$ cat src/rtl/red_streak_locator.sv
// rtl/red_streak_locator.sv - longest white run per frame -> ball centre/line/width; macro STREAK_DEBUG_EN adds debug_io
module red_streak_locator #(
  parameter int H_ACTIVE = 640,
  parameter int V_ACTIVE = 480,
  parameter int MIN_RUN  = 4,
  parameter int Y_OFFSET = 2
) (
  input  logic       VGA_clock,
  input  logic       reset,
  input  logic       white_pixel,
  input  logic [9:0] x_cont,
  input  logic [8:0] y_cont,
  input  logic       h_sync,
  input  logic       v_sync,
  output logic [9:0] ball_x,
  output logic [8:0] ball_y,
  output logic [9:0] ball_width,
  output logic       ball_valid,
  output logic       frame_done
`ifdef STREAK_DEBUG_EN
  ,
  output logic [6:0] debug_io
`endif
);

  localparam logic [9:0] LP_H_ACTIVE = 10'(H_ACTIVE);
  localparam logic [9:0] LP_H_LAST   = 10'(H_ACTIVE - 1);
  localparam logic [8:0] LP_V_ACTIVE = 9'(V_ACTIVE);
  localparam logic [9:0] LP_MIN_RUN  = 10'(MIN_RUN);
  localparam logic [8:0] LP_Y_OFFSET = 9'(Y_OFFSET);

  typedef enum logic [1:0] {
    START_UP = 2'd0,
    WAIT     = 2'd1,
    IS_RED   = 2'd2
  } state_t;

  state_t     r_state;
  state_t     w_state_nxt;
  logic [9:0] r_cntr;
  logic [9:0] w_cntr_nxt;
  logic [9:0] w_cntr_inc;

  logic       r_hs_prev;
  logic       r_vs_prev;
  logic       w_hs_fall;
  logic       w_vs_fall;
  logic       w_active;

  // Run closure candidate produced by the scanner this cycle
  logic       w_close;
  logic [9:0] w_close_len;
  logic [9:0] w_close_end;

  // Frame-best tracking
  logic [9:0] r_max_ever;
  logic [9:0] r_end_x;
  logic [8:0] r_line_of_max;
  logic       w_better;
  logic [9:0] w_max_eff;
  logic [9:0] w_end_eff;
  logic [8:0] w_line_eff;
  logic [9:0] w_ball_x_new;
  logic [8:0] w_ball_y_new;

  // Published results
  logic [9:0] r_ball_x;
  logic [8:0] r_ball_y;
  logic [9:0] r_ball_width;
  logic       r_ball_valid;
  logic       r_frame_done;

  assign w_hs_fall = r_hs_prev & ~h_sync;
  assign w_vs_fall = r_vs_prev & ~v_sync;
  assign w_active  = (x_cont < LP_H_ACTIVE) && (y_cont < LP_V_ACTIVE);

  // Run counter saturates at a full line width
  assign w_cntr_inc = (r_cntr >= LP_H_ACTIVE) ? LP_H_ACTIVE : (r_cntr + 10'd1);

  // Previous-sample registers for sync edge detection; idle level is high
  always_ff @(posedge VGA_clock or negedge reset) begin
    if (!reset) begin
      r_hs_prev <= 1'b1;
      r_vs_prev <= 1'b1;
    end else begin
      r_hs_prev <= h_sync;
      r_vs_prev <= v_sync;
    end
  end

  // FSM state and run counter registers
  always_ff @(posedge VGA_clock or negedge reset) begin
    if (!reset) begin
      r_state <= START_UP;
      r_cntr  <= 10'd0;
    end else begin
      r_state <= w_state_nxt;
      r_cntr  <= w_cntr_nxt;
    end
  end

  // Next-state logic: run start, extension and closure; syncs override last
  always_comb begin
    w_state_nxt = r_state;
    w_cntr_nxt  = r_cntr;
    w_close     = 1'b0;
    w_close_len = r_cntr;
    w_close_end = x_cont - 10'd1;
    case (r_state)
      START_UP: begin
        w_state_nxt = START_UP;
      end
      WAIT: begin
        if (w_active && white_pixel) begin
          if (x_cont == LP_H_LAST) begin
            // single-pixel run on the last column closes immediately
            w_close     = 1'b1;
            w_close_len = 10'd1;
            w_close_end = LP_H_LAST;
            w_cntr_nxt  = 10'd1;
          end else begin
            w_cntr_nxt  = 10'd1;
            w_state_nxt = IS_RED;
          end
        end
      end
      IS_RED: begin
        if (w_active) begin
          if (!white_pixel) begin
            w_close     = 1'b1;
            w_close_len = r_cntr;
            w_close_end = x_cont - 10'd1;
            w_state_nxt = WAIT;
          end else if (x_cont == LP_H_LAST) begin
            // a run never wraps onto the next line
            w_close     = 1'b1;
            w_close_len = w_cntr_inc;
            w_close_end = LP_H_LAST;
            w_cntr_nxt  = w_cntr_inc;
            w_state_nxt = WAIT;
          end else begin
            w_cntr_nxt  = w_cntr_inc;
          end
        end
      end
      default: begin
        w_state_nxt = START_UP;
      end
    endcase
    if (w_hs_fall && (r_state != START_UP)) begin
      w_state_nxt = WAIT;
    end
    if (w_vs_fall) begin
      w_state_nxt = WAIT;
      w_cntr_nxt  = 10'd0;
    end
  end

  // Strict compare keeps the earliest run on ties
  always_comb begin
    w_better   = w_close && (w_close_len > r_max_ever);
    w_max_eff  = r_max_ever;
    w_end_eff  = r_end_x;
    w_line_eff = r_line_of_max;
    if (w_better) begin
      w_max_eff  = w_close_len;
      w_end_eff  = w_close_end;
      w_line_eff = y_cont;
    end
  end

  // Result arithmetic from the frame best including any run closing this cycle
  always_comb begin
    w_ball_x_new = w_end_eff - ((w_max_eff - 10'd1) >> 1);
    if (w_line_eff < LP_Y_OFFSET) begin
      w_ball_y_new = 9'd0;
    end else begin
      w_ball_y_new = w_line_eff - LP_Y_OFFSET;
    end
  end

  // Frame-best tracking and end-of-frame publish
  always_ff @(posedge VGA_clock or negedge reset) begin
    if (!reset) begin
      r_max_ever    <= 10'd0;
      r_end_x       <= 10'd0;
      r_line_of_max <= 9'd0;
      r_ball_x      <= 10'd0;
      r_ball_y      <= 9'd0;
      r_ball_width  <= 10'd0;
      r_ball_valid  <= 1'b0;
      r_frame_done  <= 1'b0;
    end else if (w_vs_fall) begin
      r_max_ever    <= 10'd0;
      r_end_x       <= 10'd0;
      r_line_of_max <= 9'd0;
      r_frame_done  <= 1'b0;
      // the first v_sync after reset only arms the locator
      if (r_state != START_UP) begin
        r_frame_done <= 1'b1;
        if (w_max_eff >= LP_MIN_RUN) begin
          r_ball_x     <= w_ball_x_new;
          r_ball_y     <= w_ball_y_new;
          r_ball_width <= w_max_eff;
          r_ball_valid <= 1'b1;
        end else begin
          r_ball_valid <= 1'b0;
        end
      end
    end else begin
      r_frame_done <= 1'b0;
      if (w_better) begin
        r_max_ever    <= w_close_len;
        r_end_x       <= w_close_end;
        r_line_of_max <= y_cont;
      end
    end
  end

  assign ball_x     = r_ball_x;
  assign ball_y     = r_ball_y;
  assign ball_width = r_ball_width;
  assign ball_valid = r_ball_valid;
  assign frame_done = r_frame_done;

`ifdef STREAK_DEBUG_EN
  logic [6:0] r_debug;

  // Registered snapshot of input pixel, FSM state, counter LSBs and syncs
  always_ff @(posedge VGA_clock or negedge reset) begin
    if (!reset) begin
      r_debug <= 7'd0;
    end else begin
      r_debug <= {white_pixel, r_state, r_cntr[1:0], h_sync, v_sync};
    end
  end

  assign debug_io = r_debug;
`endif

endmodule
$ cat config.mk
export PLATFORM = ihp-sg13g2
export DESIGN_NAME = red_streak_locator
export DESIGN_NICKNAME = d
export VERILOG_FILES = /design/src/rtl/red_streak_locator.sv
export SDC_FILE = /design/constraint.sdc
export NUM_CORES = 1
export LEC_CHECK = 0
export BUFFER_PORTS_ARGS = -buffer_cell sg13g2_buf_4
export CAP_MARGIN = 5
export CORE_UTILIZATION = 46
export DETAILED_ROUTE_END_ITERATION = 6
export MAX_ROUTING_LAYER = Metal4
export PLACE_DENSITY = 0.71
export SETUP_SLACK_MARGIN = 0.05
export SYNTH_ARGS = -nofsm -noshare
export SYNTH_HDL_FRONTEND = slang
export SYNTH_SLANG_ARGS = --single-unit
$ cat constraint.sdc
create_clock -name VGA_clock -period 3.8 [get_ports VGA_clock]
set_clock_uncertainty 0.2 [all_clocks]
set_input_delay 0.19 -clock VGA_clock [delete_from_list [all_inputs] [get_ports VGA_clock]]
set_output_delay 0.19 -clock VGA_clock [all_outputs]
set_load 0.05 [all_outputs]
==> results.txt, run 1 <==
----------------------------------------------------
[Outcome]
  Outcome ... complete, but fails checks
  Failing checks ... max-fanout violations

[Place]
  Gpl congestion ... 0.6448
  Count of placed standard cells including taps ... 740
  Port Buffer Count ... 54
  DP HPWL ... 15.60 mm

[Floorplanning]
  Starting density of the core ... 47.04%
  Horizontal die dimension ... 181.4 um
  Ports placed on the boundary ... 55
  Core area ... 0.02096 mm^2
  Die Span Y ... 181.4 um
  Row cnt ... 38
  Total Die Area ... 0.03291 mm^2
  Tap cells ... 0

[Yosys]
  Ys Warns ... 1
  Most area-hungry cell type in the Yosys netlist ... sg13g2_dfrbpq_1
  Leading post-synthesis cells by cell area ... sg13g2_dfrbpq_1 37%, sg13g2_mux2_1 8.1%, sg13g2_o21ai_1 6.3%
  Synth top area share ... 36.77%
  Number of cells produced by synthesis ... 681
  Synthesized net count ... 705
  Top post-synthesis cells by count ... 74 x sg13g2_dfrbpq_1, 69 x sg13g2_o21ai_1, 68 x sg13g2_nand2_1
  Syn Std Cell Area ... 0.009859 mm^2
  Distinct cells, synth ... 36
  Flip-flop and latch count after synthesis ... 74
  Most repeated cell in the gate-level netlist after synthesis ... sg13g2_dfrbpq_1
  Most common flop cell mapped by yosys ... sg13g2_dfrbpq_1
  Average footprint of a synthesized cell ... 14.48 um^2
  Sequential area share after synthesis ... 36.77%

[Detailed routing]
  Via Count ... 4,999
  First-pass DRT Iterations ... 4
  Routed len/inst ... 25.14 um
  Residual DRC count ... 0
  Number of DRC markers after the initial detailed-route iteration ... 271
  Total wirelength of the detailed-routed design ... 19.71 mm
  Number of nets with antenna violations after routing ... 0
  Ratio of routed vias to standard cells ... 6.376

[Final layout]
  Fraction of layout cells with a size suffix above 1 ... 11.61%
  Multi-input gate area ... 0.005441 mm^2
  Total number of nets in the final design ... 804
  Non-filler cells, final ... 784
  Fillers ... 1,154
  Number of diodes ... 0
  Layout overhead on the synthesized area ... 17.41%
  Seq. cell area ... 0.003625 mm^2

[Global routing]
  Global-route wire length before repair ... 32.24 mm
  Via count of the first global-routing pass ... 5,120
  Total routing resource utilization after global routing ... 11.52%
  Pin count of the biggest net entering global routing ... 17
  Total overflow reported by the global router ... 0
  Initial antenna violation count ... 0

[Worst hold path]
  Hold Crit Class ... in -> reg

[Timing]
  Final critical-path share of the clock period ... 92.96%
  Hold Violations, Final ... 0
  Relative slew slack ... 78.64%
  Unrepaired setup endpoints after global routing ... no
  Actual transition at the worst max-transition pin ... 535.6 ps
  Final-report setup violation count ... 0
  Final critical path time including I/O delays and setup ... 3532 ps
  Final Max Slew Viols ... 0
  Pins over their fanout limit ... 1
  Sum of negative setup slack ... 0 ps
  Maximum clock frequency ... 283.1 MHz

[Clocking]
  Clock buffers created by TritonCTS ... 17
  Clk pin slew, worst setup/hold paths ... 30 ps
  Clock tree from TritonCTS ... built
  Clk sinks ... 74
  Longest Clk Path Bufs ... 2
  H-tree depth ... 4
  Root Buffer Master ... sg13g2_buf_8
  Clock network latency to the later pin of the worst-skew pair ... 300 ps

[Worst setup path]
  Endpoint class of the critical path ... flip-flop
  Endpoint required time on the critical path ... 3770 ps
  Max Fanout on Critical Path ... 8
  Setup Crit Path Kind ... in -> reg
  CP arrival ... 3510 ps
  Critical Path Start Type ... primary input

[Power]
  Cell leakage power ... 665.5 nW
  Cell Pwr Density ... 199.5 mW/mm^2
  Peak supply drop ... 0.002382 V

[Flow run]
  Maximum capacitance violations ... 0

----------------------------------------------------
-- worst max-delay path, cell delays in order --
cell and delay, ps:
sg13g2_dlygate4sd3_1 360, sg13g2_buf_4 100, sg13g2_nand4_1 290, sg13g2_nand3_1 150
sg13g2_nor2_1 120, sg13g2_buf_1 140, sg13g2_a221oi_1 270, sg13g2_nor2_1 90
sg13g2_nor4_2 160, sg13g2_nand2_1 70, sg13g2_o21ai_1 140, sg13g2_buf_8 120
sg13g2_buf_2 120, sg13g2_buf_1 130, sg13g2_buf_1 180, sg13g2_a21o_1 160
sg13g2_nand2b_1 130, sg13g2_nor3_1 210, sg13g2_a21o_1 260, sg13g2_o21ai_1 110
-- what timing repair did --
item,in CTS,in global routing
setup buffers,0,8
resized for setup,0,0
hold endpoints to repair,15,2
hold buffers,11,2
endpoints found under the setup margin,0,25
-- layout by cell type (no fill, tap or decap), types with 2 or more instances in the layout --
cell type and count:
sg13g2_a21o_1 13, sg13g2_a21oi_1 35, sg13g2_a221oi_1 12, sg13g2_a22oi_1 13, sg13g2_and2_1 9, sg13g2_and3_1 4
sg13g2_and4_1 6, sg13g2_buf_1 58, sg13g2_buf_16 16, sg13g2_buf_2 6, sg13g2_buf_4 57, sg13g2_buf_8 3
sg13g2_dfrbpq_1 74, sg13g2_dlygate4sd3_1 13, sg13g2_inv_1 35, sg13g2_mux2_1 44, sg13g2_nand2_1 68, sg13g2_nand2b_1 10
sg13g2_nand3_1 23, sg13g2_nand3b_1 4, sg13g2_nand4_1 11, sg13g2_nor2_1 63, sg13g2_nor2b_1 40, sg13g2_nor3_1 19
sg13g2_nor3_2 3, sg13g2_nor4_1 7, sg13g2_o21ai_1 69, sg13g2_or2_1 13, sg13g2_or3_1 2, sg13g2_or4_1 3
sg13g2_xnor2_1 33, sg13g2_xor2_1 12
-- metrics by stage --
step | hold WS (ps) | area [um^2] | worst slack [ps] | power, mW | utilization, %
final | 47.72 | 11580 | 267.7 | 2.309 | 55.23
after CTS | 5.075 | 11470 | 145.2 | 2.324 | 54.72
after global placement | 74.58 | 10510 | 304.9 | 1.400 | 50.13
after global routing | 59.65 | 11580 | 83.24 | 2.393 | 55.23
after floorplan | 40.84 | 9859 | 953.7 | 1.315 | -
after detailed placement | 80.80 | 10510 | 205.3 | 1.407 | 50.13
-- worst paths after layout --
kind	from	end	slack, ps	cells past startpoint
worst max-delay path	y_cont[8]	ball_y[3]	270	20
worst min register to register	ball_width[1]	ball_width[1]	90	2
worst max register to register	r_cntr[3]	ball_y[3]	390	17
min in group asynchronous	reset	r_state[1]	270	2
worst min-delay path	x_cont[1]	r_end_x[1]	50	5
max in group asynchronous	reset	ball_y[8]	2350	5
-- metal layers --
metal	share of wire, %	track usage [%]	wire length (um)	vias to the layer above
Metal3	44	13.16	8755	128
Metal1	-	-	-	2595
Metal4	3.2	0.2187	639	0
Metal2	52	20.66	10310	2276
Metal5	0	-	0	-
-- cell families (layout without fill, tap and decap cells) --
logic type,after synthesis,in the layout,share of synthesized area [%]
and+or+nand+nor,288,288,25.67
AOI/OAI and AO/OA,143,143,14.59
buffers and inverters,86,189,8.042
xor gates and xnor gates,45,45,6.625
muxes,45,45,8.300
DFF,74,74,36.77
-- sequential cells by signal, summed over array words and instances, names as in the netlist --
register,count
r_line_of_max,9
frame_done,1
r_max_ever,10
r_end_x,10
ball_width,10
r_state,2
r_vs_prev,1
r_hs_prev,1
ball_y,9
ball_x,10
r_cntr,10
ball_valid,1
-- power breakdown --
| part | switching, mW | total [mW] | internal [mW] |
|---|---|---|---|
| combinational | 0.173 | 0.291 | 0.118 |
| clock | 0.265 | 0.900 | 0.635 |
| sequential | 0.0178 | 1.12 | 1.10 |
| total | 0.455 | 2.31 | 1.85 |
-- layout make-up --
type / count / share of cell area (%)
Clock buffer: 17 / 6.473
Clock inverter: 6 / 0.2821
Inverter: 30 / 1.426
Multi-Input combinational cell: 521 / 47.01
Sequential cell: 74 / 31.32
Timing Repair Buffer: 136 / 13.50
No activity file was read; power rests on OpenSTA's default activity.
==> run 2: changes to the inputs <==
--- a/config.mk
+++ b/config.mk
@@ -7,11 +7,15 @@
 export LEC_CHECK = 0
 export BUFFER_PORTS_ARGS = -buffer_cell sg13g2_buf_4
 export CAP_MARGIN = 5
+export CELL_PAD_IN_SITES_DETAIL_PLACEMENT = 0
+export CELL_PAD_IN_SITES_GLOBAL_PLACEMENT = 1
 export CORE_UTILIZATION = 46
 export DETAILED_ROUTE_END_ITERATION = 6
+export HOLD_SLACK_MARGIN = 0.15
 export MAX_ROUTING_LAYER = Metal4
-export PLACE_DENSITY = 0.71
+export PLACE_DENSITY = 0.86
 export SETUP_SLACK_MARGIN = 0.05
+export SLEW_MARGIN = 15
 export SYNTH_ARGS = -nofsm -noshare
 export SYNTH_HDL_FRONTEND = slang
 export SYNTH_SLANG_ARGS = --single-unit
==> run 2 against run 1 <==
The flow still finishes with violations (max-fanout violations). Setup slack gained 28 ps. First-iteration DRC count rose by 49%. Global-route usage rose by 0.67 points. Critical path depth rose by 4. Combinational power rose by 11%. Via count grew 5.8%. Critical path type unchanged.
==> results.txt, run 2 (same netlist as run 1, synthesis figures left out) <==
----------------------------------------------------
[Global routing]
  Global-route Metal4 utilization ... 0.2460%
  Most Used Layer, Global Route ... Metal2
  Metal2 Usage GRT ... 22.97%
  Total routing resource utilization after global routing ... 12.19%
  Global-route wire length before repair ... 34.52 mm
  Via count of the first global-routing pass ... 5,344
  Initial antenna violation count ... 0
  Pin count of the biggest net entering global routing ... 17
  Metal3 demand-to-capacity share in global routing ... 13.07%
  Total overflow reported by the global router ... 0

[Timing]
  Final-report setup violation count ... 0
  Final Max Slew Viols ... 0
  Sum of negative setup slack ... 0 ps
  Hold Violations, Final ... 0
  Final critical-path share of the clock period ... 92.21%
  Maximum clock frequency ... 285.4 MHz
  Pins over their fanout limit ... 1
  Relative slew slack ... 77.82%
  Final critical path time including I/O delays and setup ... 3504 ps
  Actual transition at the worst max-transition pin ... 556.2 ps
  Unrepaired setup endpoints after global routing ... no

[Clocking]
  H-tree depth ... 4
  Clock network latency to the later pin of the worst-skew pair ... 290 ps
  Clk pin slew, worst setup/hold paths ... 30 ps
  Longest Clk Path Bufs ... 2
  Clock buffers created by TritonCTS ... 17
  Root Buffer Master ... sg13g2_buf_8
  Clk sinks ... 74
  Clock tree from TritonCTS ... built

[Final layout]
  Number of diodes ... 0
  Commonest non-fill, non-tap cell in the layout ... sg13g2_dfrbpq_1
  Top library cells by usage in the layout, fill and taps aside ... 74 x sg13g2_dfrbpq_1, 69 x sg13g2_o21ai_1, 68 x sg13g2_nand2_1, 63 x sg13g2_nor2_1, 62 x sg13g2_buf_1
  Fraction of layout cells with a size suffix above 1 ... 11.47%
  Layout overhead on the synthesized area ... 25.23%
  Total number of nets in the final design ... 857
  Non-Filler Cell Area, Final ... 0.01235 mm^2

[Worst hold path]
  Hold wc startpoint ... r_cntr[8]
  Hold worst-path end ... r_cntr[8]
  Hold Crit Class ... reg -> reg
  Worst hold path stage count ... 2

[Floorplanning]
  Row cnt ... 38
  Die Span Y ... 181.4 um
  Total Die Area ... 0.03291 mm^2
  Horizontal die dimension ... 181.4 um
  Ports placed on the boundary ... 55
  Starting density of the core ... 47.04%
  Core area ... 0.02096 mm^2
  Tap cells ... 0

[Outcome]
  Outcome ... complete, but fails checks
  Failing checks ... max-fanout violations

[Detailed routing]
  Routed len/inst ... 25.20 um
  Total wirelength of the detailed-routed design ... 21.09 mm
  Number of nets with antenna violations after routing ... 0
  Ratio of routed vias to standard cells ... 6.318
  First-pass DRT Iterations ... 4
  Via Count ... 5,288
  Number of DRC markers after the initial detailed-route iteration ... 404
  Residual DRC count ... 0

[Flow run]
  Maximum capacitance violations ... 0

[Worst setup path]
  Endpoint class of the critical path ... flip-flop
  Endpoint of the worst-slack reg-to-reg timing path ... ball_x[9]
  Endpoint required time on the critical path ... 3750 ps
  Max Fanout on Critical Path ... 8
  Depth of the worst register-to-register path ... 20
  Source of the worst register-to-register timing path ... r_cntr[3]
  CP arrival ... 3450 ps
  Worst-case register-to-register setup slack ... 310 ps
  Setup Crit Path Kind ... in -> reg
  Critical Path Start Type ... primary input

[Place]
  Gpl congestion ... 0.6304
  Port Buffer Count ... 54
  DP HPWL ... 15.50 mm
  Area of placed instances ... 0.01049 mm^2

[Power]
  Cell leakage power ... 633.8 nW
  Cell Pwr Density ... 190.0 mW/mm^2
  Peak supply drop ... 0.002590 V

----------------------------------------------------
==> run 2: cell count changes in the layout (fill, tap and decap cells not counted) <==
cell | before | now
sg13g2_buf_1 | 58 | 62
sg13g2_buf_2 | 6 | 14
sg13g2_buf_4 | 57 | 54
sg13g2_buf_8 | 3 | 1
sg13g2_dlygate4sd3_1 | 13 | 59
sg13g2_mux2_1 | 44 | 43
sg13g2_mux2_2 | 1 | 2
sg13g2_nor3_1 | 19 | 18
sg13g2_nor3_2 | 3 | 4
==> run 2: report_power, final <==
group	switching (mW)	internal (mW)	total [mW]
Sequential	0.0164	1.10	1.12
Clock	0.271	0.634	0.905
Combinational	0.180	0.144	0.323
==> run 2: worst max path at each step <==
stage / from / end / slack [ps] / cells past startpoint
final: x_cont[7] / ball_x[9] / 300 / 24
after detailed placement: x_cont[0] / ball_y[2] / 70 / 19
after global placement: x_cont[0] / ball_y[4] / 180 / 19
after floorplan: r_cntr[3] / ball_x[9] / 950 / 19
after global routing: x_cont[7] / ball_x[8] / 40 / 24
after CTS: x_cont[7] / ball_y[2] / 60 / 20
==> run 2: layer usage <==
| metal | vias to the layer above | wire, um |
|---|---|---|
| Metal1 | 2699 | - |
| Metal3 | 132 | 8932 |
| Metal2 | 2457 | 11470 |
| Metal4 | 0 | 687 |
| Metal5 | - | 0 |
==> run 2: area by class of cell <==
type	instances	area, um^2
clock buffer	17	749.3
clock inverter	6	32.66
fill	1107	8613
inverter	30	165.1
multi-input combinational	521	5450
sequential	74	3625
timing repair buffer	189	2324
==> run 2: worst max-delay path: stages <==
cell and delay, ps:
sg13g2_dlygate4sd3_1 370, sg13g2_buf_4 100, sg13g2_nor2_1 90, sg13g2_and3_1 190, sg13g2_buf_1 140, sg13g2_nand3_1 190
sg13g2_a221oi_1 180, sg13g2_buf_2 120, sg13g2_xor2_1 110, sg13g2_nand3_1 90, sg13g2_a221oi_1 180, sg13g2_o21ai_1 70
sg13g2_buf_2 110, sg13g2_buf_2 90, sg13g2_buf_2 130, sg13g2_buf_2 120, sg13g2_buf_1 130, sg13g2_mux2_2 200
sg13g2_nor2_1 80, sg13g2_o21ai_1 80, sg13g2_or2_1 130, sg13g2_a21o_1 100, sg13g2_a21o_1 110, sg13g2_a221oi_1 160
==> run 2: metrics by stage <==
step / instances / total power, mW / hold WS (ps) / utilization (%) / setup WS, ps
detailed placement: 742 / 1.407 / 79.41 / 50.04 / 71.78
CTS: 824 / 2.355 / 151.7 / 58.37 / 63.58
finish: 837 / 2.346 / 154.2 / 58.91 / 296.0
floorplan: 681 / 1.315 / 40.84 / - / 953.7
global route: 837 / 2.426 / 171.3 / 58.91 / 36.51
global placement: 742 / 1.402 / 75.79 / 50.04 / 177.0
==> run 2: timing repair <==
item | CTS | global route
endpoints found under the hold margin | 67 | 0
setup buffers | 0 | 13
setup endpoints to repair | 0 | 25
resized for setup | 0 | 2
hold buffers | 59 | 0
==> run 3: changes to the inputs <==
==> constraint.sdc (replaced) <==
create_clock -name VGA_clock -period 3.5 [get_ports VGA_clock]
set_clock_uncertainty 0.2 [all_clocks]
set_input_delay 0.175 -clock VGA_clock [delete_from_list [all_inputs] [get_ports VGA_clock]]
set_output_delay 0.175 -clock VGA_clock [all_outputs]
set_load 0.05 [all_outputs]
==> run 3 against run 2 <==
The run still ends with max-fanout violations unresolved. First-iteration DRC count shrank 24%. Non-clock buffer count grew 12. Worst hold slack lost 5.9 ps. Sequential share of layout area shrank 0.35 points. Largest cell class unchanged. Largest power group unchanged.
==> results.txt, run 3 (same netlist as run 1, synthesis figures left out) <==
----------------------------------------------------
[Final layout]
  Number of diodes ... 0
  Total number of nets in the final design ... 869
  Non-Filler Cell Area, Final ... 0.01250 mm^2
  Layout overhead on the synthesized area ... 26.76%
  Top library cells by usage in the layout, fill and taps aside ... 74 x sg13g2_dfrbpq_1, 69 x sg13g2_o21ai_1, 69 x sg13g2_buf_1, 68 x sg13g2_nand2_1, 62 x sg13g2_nor2_1
  Fraction of layout cells with a size suffix above 1 ... 12.01%
  Commonest non-fill, non-tap cell in the layout ... sg13g2_dfrbpq_1
  Non-filler cells, final ... 849
  Fin util ... 59.63%

[Detailed routing]
  Number of DRC markers after the initial detailed-route iteration ... 308
  Routed Metal2 length ... 11.69 mm
  First-pass DRT Iterations ... 4
  Routed len/inst ... 25.47 um
  Metal3 Routed Length ... 9.130 mm
  Via Count ... 5,324
  Top routing layer in use ... Metal4
  Number of nets with antenna violations after routing ... 0
  Total Metal4 wirelength after detailed routing ... 809 um
  Ratio of routed vias to standard cells ... 6.271
  Total wirelength of the detailed-routed design ... 21.63 mm
  Residual DRC count ... 0

[Timing]
  Actual transition at the worst max-transition pin ... 391.4 ps
  Relative slew slack ... 84.39%
  Final critical path time including I/O delays and setup ... 3287 ps
  Final critical-path share of the clock period ... 93.91%
  Final-report setup violation count ... 0
  Maximum clock frequency ... 304.2 MHz
  Final Max Slew Viols ... 0
  Unrepaired setup endpoints after global routing ... no
  Pins over their fanout limit ... 1
  Hold Violations, Final ... 0

[Global routing]
  Via count of the first global-routing pass ... 5,349
  Global-route wire length before repair ... 34.38 mm
  Initial antenna violation count ... 0
  Total overflow reported by the global router ... 0
  Total routing resource utilization after global routing ... 12.42%
  Pin count of the biggest net entering global routing ... 17

[Floorplanning]
  Tap cells ... 0
  Horizontal die dimension ... 181.4 um
  Core area ... 0.02096 mm^2
  Starting density of the core ... 47.04%
  Row cnt ... 38
  Total Die Area ... 0.03291 mm^2
  Ports placed on the boundary ... 55
  Die Span Y ... 181.4 um

[Power]
  Cell Pwr Density ... 204.2 mW/mm^2
  Cell leakage power ... 626.7 nW
  Peak supply drop ... 0.008944 V

[Clocking]
  Clock buffers created by TritonCTS ... 17
  H-tree depth ... 4
  Clock network latency to the later pin of the worst-skew pair ... 310 ps
  Root Buffer Master ... sg13g2_buf_8
  Clk pin slew, worst setup/hold paths ... 30 ps
  Clock tree from TritonCTS ... built
  Clk sinks ... 74
  Longest Clk Path Bufs ... 2

[Worst setup path]
  CP arrival ... 3250 ps
  Max Fanout on Critical Path ... 8
  Source of the worst register-to-register timing path ... r_cntr[3]
  Launch point of the critical path ... x_cont[6]
  Endpoint required time on the critical path ... 3470 ps
  Critical Path Start Type ... primary input
  Setup Crit Path Kind ... in -> reg
  Endpoint class of the critical path ... flip-flop

[Place]
  Count of placed standard cells including taps ... 746
  Gpl congestion ... 0.6457
  DP HPWL ... 15.95 mm
  Area of placed instances ... 0.01054 mm^2
  Port Buffer Count ... 54

[Flow run]
  Maximum capacitance violations ... 0

[Outcome]
  Outcome ... complete, but fails checks
  Failing checks ... max-fanout violations

[Worst hold path]
  Hold wc startpoint ... r_end_x[1]
  Hold Crit Class ... reg -> reg

----------------------------------------------------
## run 3: through the flow
step	TNS [ps]	hold slack (ps)	power, mW	setup WS (ps)
after floorplan	0	25.84	1.427	653.7
after global placement	0	75.02	1.521	69.55
after detailed placement	-42.70	79.26	1.527	-25.73
after CTS	0	152.2	2.560	60.00
after global routing	0	164.2	2.636	29.08
final	0	148.3	2.552	213.1
## run 3: area by class of cell
type / count / area (um^2)
Fill cell: 1099 / 8462
Timing Repair Buffer: 201 / 2468
Sequential cell: 74 / 3625
Clock inverter: 6 / 32.66
Clock buffer: 17 / 749.3
Inverter: 30 / 165.1
Multi-Input combinational cell: 521 / 5458
## run 3: per-layer routing
metal,global-route usage [%],vias up
Metal2,23.23,2461
Metal5,-,-
Metal1,-,2713
Metal3,13.53,150
Metal4,0.1640,0
## run 3: what timing repair did
action                                  in CTS  in global routing
setup buffers                                0                 20
endpoints found under the setup margin       0                 28
hold buffers                                60                  0
gates resized for setup                      0                 10
hold endpoints to repair                    76                  0
## run 3: power breakdown
part           switching (mW)  total, mW  internal (mW)
logic                   0.194      0.351          0.157
clock network           0.297      0.987          0.689
registers              0.0197       1.21           1.19
## run 3: final timing paths
kind | to | slack [ps] | cells after the start
max | ball_x[7] | 210 | 20
min | r_end_x[1] | 150 | 2
min in group asynchronous | r_max_ever[6] | 280 | 2
max in group asynchronous | ball_x[6] | 2070 | 5
max reg2reg | ball_x[7] | 260 | 17
min reg2reg | r_end_x[1] | 150 | 2
## run 3: worst max-delay path, stage by stage
cell,delay (ps)
sg13g2_dlygate4sd3_1,360
sg13g2_buf_4,100
sg13g2_nand4_1,120
sg13g2_buf_2,120
sg13g2_nor2_2,60
sg13g2_buf_2,130
sg13g2_a21o_1,130
sg13g2_nand4_1,200
sg13g2_a221oi_1,220
sg13g2_nor4_2,90
sg13g2_a221oi_1,160
sg13g2_o21ai_1,90
sg13g2_buf_2,130
sg13g2_buf_2,150
sg13g2_buf_1,140
sg13g2_o21ai_1,330
sg13g2_nor3_1,120
sg13g2_o21ai_1,110
sg13g2_nand4_1,180
sg13g2_a22oi_1,130
